### src/rtl/cu_fft_stage.sv
// cu_fft_stage: sequencer for one FFT stage.
// Turns a frame-start pulse from the previous stage into the butterfly
// enable, the twiddle multiplier enable with its ROM address, and a delayed
// frame-start pulse for the next stage. Every output is a register.
module cu_fft_stage #(
    parameter int FRAME_LEN = 32,
    parameter int ADDR_W    = 9,
    parameter int ADDR_BASE = 0,
    parameter int ADDR_STEP = 1,
    parameter int MUL_LAT   = 2
) (
    input  logic              clk,
    input  logic              rst,
    input  logic              alert_in,
    output logic              bf_en,
    output logic              mul_en,
    output logic [ADDR_W-1:0] addr,
    output logic              alert_out,
    output logic              busy,
    output logic [7:0]        frame_cnt,
    output logic              overrun_err
);

    localparam int                BEAT_W = (FRAME_LEN > 1) ? $clog2(FRAME_LEN) : 1;
    localparam logic [BEAT_W-1:0] LAST   = BEAT_W'(FRAME_LEN - 1);
    localparam logic [ADDR_W-1:0] BASE   = ADDR_W'(ADDR_BASE);
    localparam logic [ADDR_W-1:0] STEP   = ADDR_W'(ADDR_STEP);

    typedef enum logic [1:0] {IDLE, RUN, DRAIN} state_t;

    state_t              state_q;
    logic [BEAT_W-1:0]   beat_q;
    logic                bf_en_q;
    logic                busy_q;
    logic                mul_en_q, mul_en_d;
    logic [ADDR_W-1:0]   addr_q, addr_d;
    logic [7:0]          frame_cnt_q, frame_cnt_d;
    logic                overrun_q, overrun_d;
    logic                alert_out_q, alert_out_d;
    // One bit per accepted frame start still travelling toward alert_out.
    logic [MUL_LAT:0]    vld_pipe_q, vld_pipe_d;
    logic                accept;
    logic                pending;

    // A start pulse is taken unless a frame is mid-flight (last beat excepted).
    always_comb begin
        accept      = alert_in && ((state_q != RUN) || (beat_q == LAST));
        pending     = |vld_pipe_q;
        vld_pipe_d  = {vld_pipe_q[MUL_LAT-1:0], accept};
        alert_out_d = vld_pipe_q[MUL_LAT];
        mul_en_d    = bf_en_q;
        // Multiplier beat k follows butterfly beat k by one cycle.
        addr_d      = BASE;
        if (bf_en_q)
            addr_d = (beat_q == '0) ? BASE : addr_q + STEP;
        frame_cnt_d = accept ? frame_cnt_q + 8'd1 : frame_cnt_q;
        overrun_d   = overrun_q | (alert_in & ~accept);
    end

    // Frame sequencer: state, beat counter, butterfly enable and busy.
    always_ff @(posedge clk) begin
        if (rst) begin
            state_q <= IDLE;
            beat_q  <= '0;
            bf_en_q <= 1'b0;
            busy_q  <= 1'b0;
        end else begin
            case (state_q)
                IDLE: begin
                    if (accept) begin
                        state_q <= RUN;
                        beat_q  <= '0;
                        bf_en_q <= 1'b1;
                        busy_q  <= 1'b1;
                    end
                end
                RUN: begin
                    if (beat_q == LAST) begin
                        beat_q <= '0;
                        if (accept) begin
                            // Chained frame: no bubble in bf_en.
                            bf_en_q <= 1'b1;
                        end else begin
                            state_q <= DRAIN;
                            bf_en_q <= 1'b0;
                        end
                    end else begin
                        beat_q <= beat_q + 1'b1;
                    end
                end
                DRAIN: begin
                    if (accept) begin
                        state_q <= RUN;
                        beat_q  <= '0;
                        bf_en_q <= 1'b1;
                    end else if (!mul_en_q && !pending) begin
                        state_q <= IDLE;
                        busy_q  <= 1'b0;
                    end
                end
                default: begin
                    state_q <= IDLE;
                    beat_q  <= '0;
                    bf_en_q <= 1'b0;
                    busy_q  <= 1'b0;
                end
            endcase
        end
    end

    // Datapath registers: multiplier side, alert delay line, counters.
    always_ff @(posedge clk) begin
        if (rst) begin
            mul_en_q    <= 1'b0;
            addr_q      <= BASE;
            frame_cnt_q <= '0;
            overrun_q   <= 1'b0;
            alert_out_q <= 1'b0;
            vld_pipe_q  <= '0;
        end else begin
            mul_en_q    <= mul_en_d;
            addr_q      <= addr_d;
            frame_cnt_q <= frame_cnt_d;
            overrun_q   <= overrun_d;
            alert_out_q <= alert_out_d;
            vld_pipe_q  <= vld_pipe_d;
        end
    end

    assign bf_en       = bf_en_q;
    assign mul_en      = mul_en_q;
    assign addr        = addr_q;
    assign alert_out   = alert_out_q;
    assign busy        = busy_q;
    assign frame_cnt   = frame_cnt_q;
    assign overrun_err = overrun_q;

endmodule

### config.mk
export PLATFORM = ihp-sg13g2
export DESIGN_NAME = cu_fft_stage
export DESIGN_NICKNAME = d
export VERILOG_FILES = /design/src/rtl/cu_fft_stage.sv
export SDC_FILE = /design/constraint.sdc
export NUM_CORES = 1
export LEC_CHECK = 0
export BUFFER_PORTS_ARGS = -buffer_cell sg13g2_buf_2
export CAP_MARGIN = 20
export CELL_PAD_IN_SITES_DETAIL_PLACEMENT = 1
export CELL_PAD_IN_SITES_GLOBAL_PLACEMENT = 1
export CORE_UTILIZATION = 42
export CTS_BUF_LIST = sg13g2_buf_8
export DETAILED_ROUTE_END_ITERATION = 8
export PLACE_DENSITY_LB_ADDON = 0.05
export SLEW_MARGIN = 25
export SYNTH_ARGS = -nofsm -noshare
export SYNTH_HDL_FRONTEND = slang
export SYNTH_SLANG_ARGS = --single-unit
### constraint.sdc
create_clock -name clk -period 1.3 [get_ports clk]
set_clock_uncertainty 0.2 [all_clocks]
set_input_delay 0.26 -clock clk [delete_from_list [all_inputs] [get_ports clk]]
set_output_delay 0.26 -clock clk [all_outputs]
set_load 0.03 [all_outputs]
* After elaboration in Yosys (flattened, before gate mapping)
Index checks and enable logic that the tools add are counted.
** Operators by class
- Add/subtract/negate cells :: 3
- Equal/unequal tests :: 11
- Muxes and demuxes :: 16
- Bitwise logic cells :: 5
- Reductions and logical operators :: 13
** Operators with widths (number)
- $mux W2 :: 5
- $mux W5 :: 2
- $ne A2 B2 Y1 const B :: 5
- $pmux W5 S2 :: 1
- $add A9 B1 Y9 const B :: 1
- $add A8 B1 Y8 const B :: 1
- $reduce_and A4 Y1 :: 2
- $pmux W2 S3 :: 1
- $reduce_or A3 Y1 :: 2
- $add A5 B1 Y5 const B :: 1
- $eq A5 B5 Y1 const B :: 1
- $logic_not A5 Y1 :: 1
- $mux W1 :: 5
- $ne A2 B1 Y1 const B :: 2
- $ne A3 B3 Y1 const B :: 1
- $not A1 Y1 :: 3
- $pmux W1 S3 :: 1
- $eq A2 B1 Y1 const B :: 1
- $eq A2 B2 Y1 const B :: 1
- $logic_and A1 B1 Y1 :: 2
- $logic_not A1 Y1 :: 2
- $logic_not A2 Y1 :: 1
- $pmux W1 S2 :: 1
- $reduce_and A2 Y1 :: 1
- 4 further kinds :: 4
** Word-level totals
- Register bits after elaboration :: 32
- Bits of input ports :: 3
- Logic and storage cells :: 58

* Logic depth before layout (Yosys ltp)
Gate-level depths: netlist of the first run.
- Depth after elaboration :: 6
- Mapped depth :: 7
- Mapped depth without buffers :: 4

* Least setup slack after synthesis of the first run
OpenSTA, ideal clock, no wires.
- Path kind :: register to register
- From :: register beat_q[0]
- To :: register frame_cnt_q[1], in the netlist frame_cnt[1]
- Library setup time :: 126 ps
- Data arrival time :: 906 ps
- Slack :: 67 ps
- Stages on the path, launching flop included :: 8
- Path buffers :: 3
- Period minus slack after synthesis :: 1233 ps
- Cells stage by stage :: dfrbpq_1 -> and4_1 -> buf_8 -> a22oi_1 -> buf_4 -> buf_16 -> or3_1 -> a21oi_1
** On the way
- Longest elaborated chain between the ends :: 3
** RTL lines
- from (decl) :: line 32 : logic [BEAT_W-1:0] beat_q;
- from (signal assigned) :: line 88 : beat_q <= beat_q + 1'b1;
- $eq A5 B5 Y1 :: line 47 : accept = alert_in && ((state_q != RUN) || (beat_q == LAST));
- $logic_or A1 B1 Y1 :: line 47
- $logic_and A1 B1 Y1 :: line 47
- to (signal assigned) :: line 123 : frame_cnt_q <= frame_cnt_d;
- to (decl) :: line 37 : logic [7:0] frame_cnt_q, frame_cnt_d;
Every way passes these cells.
A chain may end at the register's enable or synchronous reset.

* Worst setup path after layout of the first run
- From :: register beat_q[2]
- To :: register frame_cnt_q[4], in the netlist frame_cnt[4]
Same word-level chain as after synthesis.

==> impl_metrics.env, run 1 <==
export IMPL_status="finished, final reports clean"
export IMPL_syn_area_per_cell_um2=18.2
export IMPL_port_buffers=24
export IMPL_tightestPinTransition_ps=306
export IMPL_clk_pin_slew_worst_paths_ps=30
export IMPL_syn_area_mm2=0.00280
export IMPL_finalWirelength_um=4760
export IMPL_yosys_warnings=1
export IMPL_root_buffer="buf_8"
export IMPL_p_seq_frac=0.611
export IMPL_nets=230
export IMPL_global_route_usage_total=0.0522
export IMPL_num_vias=1214
export IMPL_crit_buf_inv=1
export IMPL_yosys_area_top_type_share=0.560
export IMPL_intPower_mw=1.90
export IMPL_cts_buffers=9
export IMPL_crit_path_end_kind="flop"
export IMPL_power_density_mw_per_mm2=656
export IMPL_drive_gt1_frac=0.164
export IMPL_floorplan_initialDensity=0.435
export IMPL_grt_max_degree=9
export IMPL_die_y_um=117
export IMPL_timing_worst_setup_path_type="flop to flop"
export IMPL_swShare=0.154
export IMPL_grt_antenna_before_repair=0
export IMPL_fin_setup_tns_ps=0
export IMPL_viasPerCell=5.40
export IMPL_finalSetupViolCount=0
export IMPL_place_hpwl_um=3800
export IMPL_cts_buffer_depth=2
export IMPL_cp_arrival_ps=1060
export IMPL_dp_cells=216
export IMPL_crit_path_start_kind="flop"
export IMPL_cts_tree="built"
export IMPL_pwr_share_comb=0.047
export IMPL_dieWidth_um=117
export IMPL_seq_area_frac_synth=0.560
export IMPL_cts_sinks=32
export IMPL_row_count=21
export IMPL_synth_area_top_cells="dfrbpq_1, a21oi_1, nor2_1, o21ai_1, or3_1"
export IMPL_min_path_type="flop to flop"
export IMPL_core_area_mm2=0.00644
export IMPL_nWellTaps=0
export IMPL_crit_chain="and4_1, a22oi_1, buf_2, or3_1, a21oi_1"
export IMPL_vdd_drop_max_mv=3.77
export IMPL_switching_power_mw=0.347
export IMPL_hold_viol=0
export IMPL_path_max_fanout=8
export IMPL_slew_limit_headroom=0.878
export IMPL_cp_slowest_cell="dfrbpq_1"
export IMPL_postCtsSetupBuffers=0
export IMPL_period_needed_ps=1230
export IMPL_num_antenna_cells=0
export IMPL_drt_first_pass_iters=4
export IMPL_p_leak_nw=183
export IMPL_ys_types=27
export IMPL_grt_remaining_overflow=0
export IMPL_h_tree_depth=3
export IMPL_p_clk_frac=0.342
export IMPL_cp_top_family="simple AND/OR/NAND/NOR gates"
export IMPL_synth_top_area_cell="dfrbpq_1"
export IMPL_ys_ff_latch=32
export IMPL_synth_cells=154
export IMPL_stdcell_count=225
export IMPL_pre_cts_ws_ps=51.7
export IMPL_worstSkewPairLatency_ps=170
export IMPL_fin_crit_sh=0.944
export IMPL_rsz0062_at_grt="no"
export IMPL_num_fill_cells=437
export IMPL_grt_pass1_wl_um=7860
export IMPL_drv_slew=0
export IMPL_globalplace_congestion=0.480
export IMPL_p_total_mw=2.25
export IMPL_io_pins=25
export IMPL_wl_per_cell_um=21.1
export IMPL_drv_fanout=0
export IMPL_max_freq_mhz=815
export IMPL_area_delta_synth_final_pct=22.6
export IMPL_worst_hold_slack_ps=72.4
export IMPL_crit_path_max_incr_delay_ps=220
export IMPL_ant_nets=0
export IMPL_final_setup_worst_slack_ps=72.3
export IMPL_dieArea_mm2=0.0136
export IMPL_drc=0
export IMPL_grt_pass1_vias=1283
export IMPL_first_iter_violations=50
export IMPL_drv_cap=0
export IMPL_critical_path_required_ps=1140
## cell type report
class	instances	area, um^2	share of cell area
flip-flops and latches	32	1570	0.457
multi-input cells	109	1070	0.311
clock buffers	9	212	0.0618
tie cells	32	232	0.0677
inverters	5	27.2	0.00793
repair buffers	38	325	0.0946
## per-stage QoR
stage	cell area, um^2	utilization
6_report	3430	0.533
5_1_grt	3430	0.533
4_1_cts	3430	0.532
3_5_place_dp	3220	0.499
3_3_place_gp	3220	0.499
2_1_floorplan	3020	-
## Yosys cell counts
cell	instances
nand3_1	6
o21ai_1	11
dfrbpq_1	32
nand3b_1	1
nand2b_2	1
xnor2_1	3
tiehi	1
buf_1	3
nand2b_1	1
nor2_1	17
buf_4	1
a21oi_1	22
or3_1	7
nor4_1	2
inv_1	5
and4_1	3
nand4_1	4
buf_8	2
or4_1	1
a21o_1	1
nor3_1	3
nand2_1	7
nor2b_1	7
xor2_1	6
and2_1	4
a22oi_1	2
buf_16	1
## power groups by stage
| stage | registers, mW | logic [mW] | clock network (mW) |
|---|---|---|---|
| floorplan | 1.40 | 0.0662 | 0 |
| global placement | 1.39 | 0.100 | 0 |
| detailed placement | 1.39 | 0.103 | 0 |
| CTS | 1.38 | 0.104 | 0.792 |
| global route | 1.38 | 0.118 | 0.833 |
| finish | 1.38 | 0.105 | 0.769 |
## placed cells by master, fill, tap and decap left out, drive strengths merged, types with 2 or more instances in the layout
master	n
a21oi	22
a22oi	2
and2	4
and4	3
buf	47
dfrbpq	32
inv	5
nand2	7
nand2b	2
nand3	6
nand4	4
nor2	17
nor2b	7
nor3	3
nor4	2
o21ai	11
or3	7
tiehi	32
xnor2	3
xor2	6
## cell families after synthesis
logic type / count (synthesis) / synth area share
buf+inv: 12 / 0.0557
simple gates: 64 / 0.216
compound gates: 36 / 0.119
flops: 32 / 0.560
other cells: 1 / 0.00259
xor+xnor: 9 / 0.0467
## worst paths after layout
path                                                   to                      from  cells after the start  slack, ps
worst max-delay path            frame_cnt[4]$_SDFFE_PP0P_    beat_q[2]$_SDFFE_PP0P_                      5         70
worst min-delay path             vld_pipe_q[1]$_SDFF_PP0_  vld_pipe_q[0]$_SDFF_PP0_                      1         70
worst max register to register  frame_cnt[4]$_SDFFE_PP0P_    beat_q[2]$_SDFFE_PP0P_                      5         70
worst min register to register   vld_pipe_q[1]$_SDFF_PP0_  vld_pipe_q[0]$_SDFF_PP0_                      1         70
## sequential cells by signal, summed over array words and instances (netlist names)
register / flops
addr: 9
frame_cnt: 8
beat_q: 5
vld_pipe_q: 3
state_q: 2
alert_out: 1
bf_en: 1
busy: 1
mul_en: 1
overrun_err: 1
## routing by layer
layer | GRT usage | up-vias | routed length (um)
Metal4 | 0.000351 | 0 | 56
Metal3 | 0.0746 | 9 | 1920
Metal5 | 0 | - | 0
Metal2 | 0.143 | 535 | 2780
Metal1 | - | 670 | -
## repair_timing
item,4_1_cts,5_1_grt
gates resized for setup,0,3
hold buffers,0,0
setup endpoints to repair,0,8
Power figures use the tool's default switching activity.
==> run 2: changes to the inputs <==
- CORE_MARGIN: default -> 24
==> run 2 against run 1 <==
- non-clock buffer count rose by 4
- count of clock-buffer cells in the layout unchanged
- via count rose by 3.0%
- global-route usage is 0.90 points lower
- die area grew 24%
- first-iteration DRC count is 58% higher
- critical endpoint is now frame_cnt[1]$_SDFFE_PP0P_
- design area up 0.85%
- combinational power about the same
- clock power is 1% higher
- flip-flop and latch count unchanged
==> impl_metrics.env, run 2 (synthesis gave the netlist of run 1 again) <==
export IMPL_path_max_fanout=8
export IMPL_cts_buffer_depth=2
export IMPL_core_area_mm2=0.00617
export IMPL_r2r_cells=6
export IMPL_global_route_usage_total=0.0433
export IMPL_hold_viol=0
export IMPL_fin_util=0.561
export IMPL_drv_fanout=0
export IMPL_power_density_mw_per_mm2=653
export IMPL_die_y_um=130
export IMPL_grt_pass1_vias=1307
export IMPL_r2r_setup_slack_ps=100
export IMPL_min_path_type="flop to flop"
export IMPL_largest_register_ffs=9
export IMPL_drv_slew=0
export IMPL_rr_startpoint="beat_q[2]$_SDFFE_PP0P_"
export IMPL_max_freq_mhz=831
export IMPL_hold_start="vld_pipe_q[2]$_SDFF_PP0_"
export IMPL_grt_pass1_wl_um=8170
export IMPL_cp_top_family="compound AO/OA/AOI/OAI gates"
export IMPL_floorplan_initialDensity=0.454
export IMPL_final_common_cell="tiehi"
export IMPL_cts_tree="built"
export IMPL_tightestPinTransition_ps=228
export IMPL_drive_gt1_frac=0.162
export IMPL_critical_path_required_ps=1140
export IMPL_finalSetupViolCount=0
export IMPL_cp_arrival_ps=1050
export IMPL_reg2reg_to="frame_cnt[1]$_SDFFE_PP0P_"
export IMPL_num_vias=1251
export IMPL_drv_cap=0
export IMPL_num_antenna_cells=0
export IMPL_drc=0
export IMPL_rsz0062_at_grt="no"
export IMPL_wl_per_cell_um=22.4
export IMPL_area_delta_synth_final_pct=23.7
export IMPL_min_to="alert_out$_SDFF_PP0_"
export IMPL_grt_antenna_before_repair=0
export IMPL_cts_sinks=32
export IMPL_layout_common_cells="tiehi, dfrbpq_1, buf_2, a21oi_1, nor2_1"
export IMPL_drt_first_pass_iters=4
export IMPL_worstSkewPairLatency_ps=170
export IMPL_fin_setup_tns_ps=0
export IMPL_fin_crit_sh=0.926
export IMPL_viasPerCell=5.46
export IMPL_cts_buffers=9
export IMPL_cp_slowest_cell="dfrbpq_1"
export IMPL_grt_max_degree=9
export IMPL_ant_nets=0
export IMPL_dieArea_mm2=0.0168
export IMPL_h_tree_depth=3
export IMPL_io_pins=25
export IMPL_root_buffer="buf_8"
export IMPL_grt_remaining_overflow=0
export IMPL_slew_limit_headroom=0.909
export IMPL_crit_path_end_kind="flop"
export IMPL_timing_worst_setup_path_type="flop to flop"
export IMPL_crit_path_start_kind="flop"
export IMPL_status="finished, final reports clean"
export IMPL_dieWidth_um=130
export IMPL_whs_path_depth=1
export IMPL_first_iter_violations=79
export IMPL_crit_buf_inv=2
export IMPL_clk_pin_slew_worst_paths_ps=30
export IMPL_nets=234
export IMPL_crit_path_max_incr_delay_ps=220
export IMPL_p_leak_nw=163
export IMPL_dp_cells=220
export IMPL_stdcell_count=229
export IMPL_vdd_drop_max_mv=3.48
export IMPL_period_needed_ps=1200
export IMPL_globalplace_congestion=0.463
export IMPL_nWellTaps=0
export IMPL_port_buffers=24
export IMPL_row_count=20
export IMPL_finalWirelength_um=5140
export IMPL_place_hpwl_um=4050
export IMPL_crit_chain="and4_1, a22oi_1, buf_2, buf_1, o21ai_1, a21oi_1"
## run 2: layout make-up
cell class	count	area, um^2
fillers	417	2710
repair buffers	42	352
clock buffers	9	212
inverters	5	27.2
tie cells	32	232
multi-input cells	109	1070
flip-flops and latches	32	1570
## run 2: worst max path at each step
stage / start / to / slack (ps) / cells after the start
floorplan: beat_q[0]$_SDFFE_PP0P_ / frame_cnt[1]$_SDFFE_PP0P_ / 70 / 7
global placement: alert_in / frame_cnt[0]$_SDFFE_PP0P_ / 80 / 7
detailed placement: alert_in / frame_cnt[1]$_SDFFE_PP0P_ / 30 / 7
CTS: beat_q[2]$_SDFFE_PP0P_ / frame_cnt[1]$_SDFFE_PP0P_ / 40 / 6
global route: beat_q[2]$_SDFFE_PP0P_ / frame_cnt[1]$_SDFFE_PP0P_ / 3 / 6
finish: beat_q[2]$_SDFFE_PP0P_ / frame_cnt[1]$_SDFFE_PP0P_ / 100 / 6
## run 2: metal layers
metal   vias to the layer above  wire (um)  track usage
Metal1                      680          -            -
Metal2                      562       2950        0.109
Metal3                        9       2130       0.0686
Metal4                        0         53            0
Metal5                        -          0            0
## run 2: what timing repair did
item,in CTS,in global routing
gates resized for setup,0,3
hold buffers,0,0
setup buffers,0,0
endpoints found under the setup margin,0,4
## run 2: power by group
group / internal [mW] / switching, mW / total [mW]
Combinational: 0.0361 / 0.0720 / 0.108
Sequential: 1.36 / 0.0109 / 1.37
Clock: 0.506 / 0.272 / 0.779
Total: 1.91 / 0.355 / 2.26
## run 2: through the flow
step           total power, mW  cell area, um^2  hold WS (ps)  setup WS, ps
2_1_floorplan             1.47             3020          56.5          67.3
3_3_place_gp              1.49             3240          64.9          82.0
3_5_place_dp              1.49             3240          67.6          29.9
4_1_cts                   2.28             3460          74.6          42.6
5_1_grt                   2.34             3460          84.1          2.61
6_report                  2.26             3460          74.6          96.1
==> run 3: changes to the inputs <==
- CTS_BUF_LIST: sg13g2_buf_8 -> sg13g2_buf_4 sg13g2_buf_8
- PLACE_DENSITY_LB_ADDON: 0.05 -> 0.3
==> run 3 against run 2 <==
- combinational power barely moved
- first-iteration DRC count decreased by 53%
- die area stayed put
- cell count is 1.7% lower
- clock power fell by 40%
==> impl_metrics.env, run 3 (synthesis gave the netlist of run 1 again) <==
export IMPL_port_buffers=24
export IMPL_wl_per_cell_um=23.2
export IMPL_grt_max_degree=9
export IMPL_cts_buffers=9
export IMPL_regArea_mm2=0.00157
export IMPL_rsz0062_at_grt="no"
export IMPL_cts_sinks=32
export IMPL_largest_register_ffs=9
export IMPL_cts_buffer_depth=2
export IMPL_hold_start="rst"
export IMPL_dpl_cell_area_mm2=0.00321
export IMPL_drv_cap=0
export IMPL_crit_buf_inv=1
export IMPL_final_area_mm2=0.00335
export IMPL_rr_startpoint="beat_q[3]$_SDFFE_PP0P_"
export IMPL_p_leak_nw=166
export IMPL_globalplace_congestion=0.480
export IMPL_worst_hold_slack_ps=17.4
export IMPL_cp_slowest_cell="and4_1"
export IMPL_layout_common_cells="dfrbpq_1, tiehi, buf_2, a21oi_1, nor2_1"
export IMPL_viasPerCell=5.40
export IMPL_period_needed_ps=1240
export IMPL_path_max_fanout=8
export IMPL_drt_first_pass_iters=4
export IMPL_row_count=20
export IMPL_finalSetupViolCount=0
export IMPL_dp_cells=215
export IMPL_drc=0
export IMPL_finalWirelength_um=5220
export IMPL_min_path_type="input pin to flop"
export IMPL_num_vias=1214
export IMPL_drv_fanout=0
export IMPL_multi_input_area_mm2=0.00107
export IMPL_first_iter_violations=37
export IMPL_critical_path_required_ps=1190
export IMPL_h_tree_depth=3
export IMPL_global_route_usage_total=0.0443
export IMPL_area_delta_synth_final_pct=19.8
export IMPL_slew_limit_headroom=0.878
export IMPL_stdcell_count=225
export IMPL_nWellTaps=0
export IMPL_fin_util=0.544
export IMPL_max_freq_mhz=808
export IMPL_startpoint="beat_q[3]$_SDFFE_PP0P_"
export IMPL_grt_pass1_vias=1298
export IMPL_grt_antenna_before_repair=0
export IMPL_core_area_mm2=0.00617
export IMPL_grt_remaining_overflow=0
export IMPL_p_total_mw=1.95
export IMPL_vdd_drop_max_mv=3.14
export IMPL_timing_worst_setup_path_type="flop to flop"
export IMPL_cp_arrival_ps=1120
export IMPL_crit_chain="and4_1, a22oi_1, buf_2, or3_1, a21oi_1"
export IMPL_cts_tree="built"
export IMPL_drive_gt1_frac=0.169
export IMPL_power_density_mw_per_mm2=581
export IMPL_fin_setup_tns_ps=0
export IMPL_crit_path_end_kind="flop"
export IMPL_nets=230
export IMPL_drv_slew=0
export IMPL_crit_path_start_kind="flop"
export IMPL_ant_nets=0
export IMPL_tightestPinTransition_ps=307
export IMPL_die_y_um=130
export IMPL_floorplan_initialDensity=0.454
export IMPL_root_buffer="buf_4"
export IMPL_num_fill_cells=434
export IMPL_final_setup_worst_slack_ps=63.1
export IMPL_pre_cts_ws_ps=39.9
export IMPL_dieArea_mm2=0.0168
export IMPL_status="finished, final reports clean"
export IMPL_dieWidth_um=130
export IMPL_place_hpwl_um=4160
export IMPL_cp_top_family="simple AND/OR/NAND/NOR gates"
export IMPL_num_antenna_cells=0
export IMPL_clk_pin_slew_worst_paths_ps=40
export IMPL_crit_path_max_incr_delay_ps=220
export IMPL_worstSkewPairLatency_ps=210
export IMPL_fin_crit_sh=0.951
export IMPL_grt_pass1_wl_um=8370
export IMPL_hold_viol=0
export IMPL_io_pins=25
[run 3: repair_timing]
action,CTS,global route
setup endpoints to repair,1,8
pin swaps,0,2
gates resized for setup,1,3
hold buffers,0,0
setup buffers,0,1
[run 3: metal layers]
| metal | up-vias | track usage | wire length, um |
|---|---|---|---|
| Metal4 | 0 | 0 | 59 |
| Metal2 | 528 | 0.118 | 3080 |
| Metal1 | 673 | - | - |
| Metal3 | 13 | 0.0655 | 2080 |
| Metal5 | - | 0 | 0 |
[run 3: final timing paths]
check	end	slack [ps]	depth (start not counted)
max	frame_cnt[2]$_SDFFE_PP0P_	60	5
min	alert_out$_SDFF_PP0_	20	2
max reg2reg	frame_cnt[2]$_SDFFE_PP0P_	60	5
min reg2reg	vld_pipe_q[1]$_SDFF_PP0_	70	1
[run 3: where the power goes]
| group | switching (mW) | total, mW | internal (mW) |
|---|---|---|---|
| Combinational | 0.0714 | 0.106 | 0.0350 |
| Clock | 0.217 | 0.469 | 0.252 |
| Sequential | 0.0136 | 1.37 | 1.36 |
| Total | 0.302 | 1.95 | 1.65 |
[run 3: area by class of cell]
cell class              instances  area share
clock buffers                   9      0.0389
inverters                       5     0.00811
multi-input cells             109       0.320
flip-flops and latches         32       0.467
tie cells                      32      0.0692
repair buffers                 38      0.0968
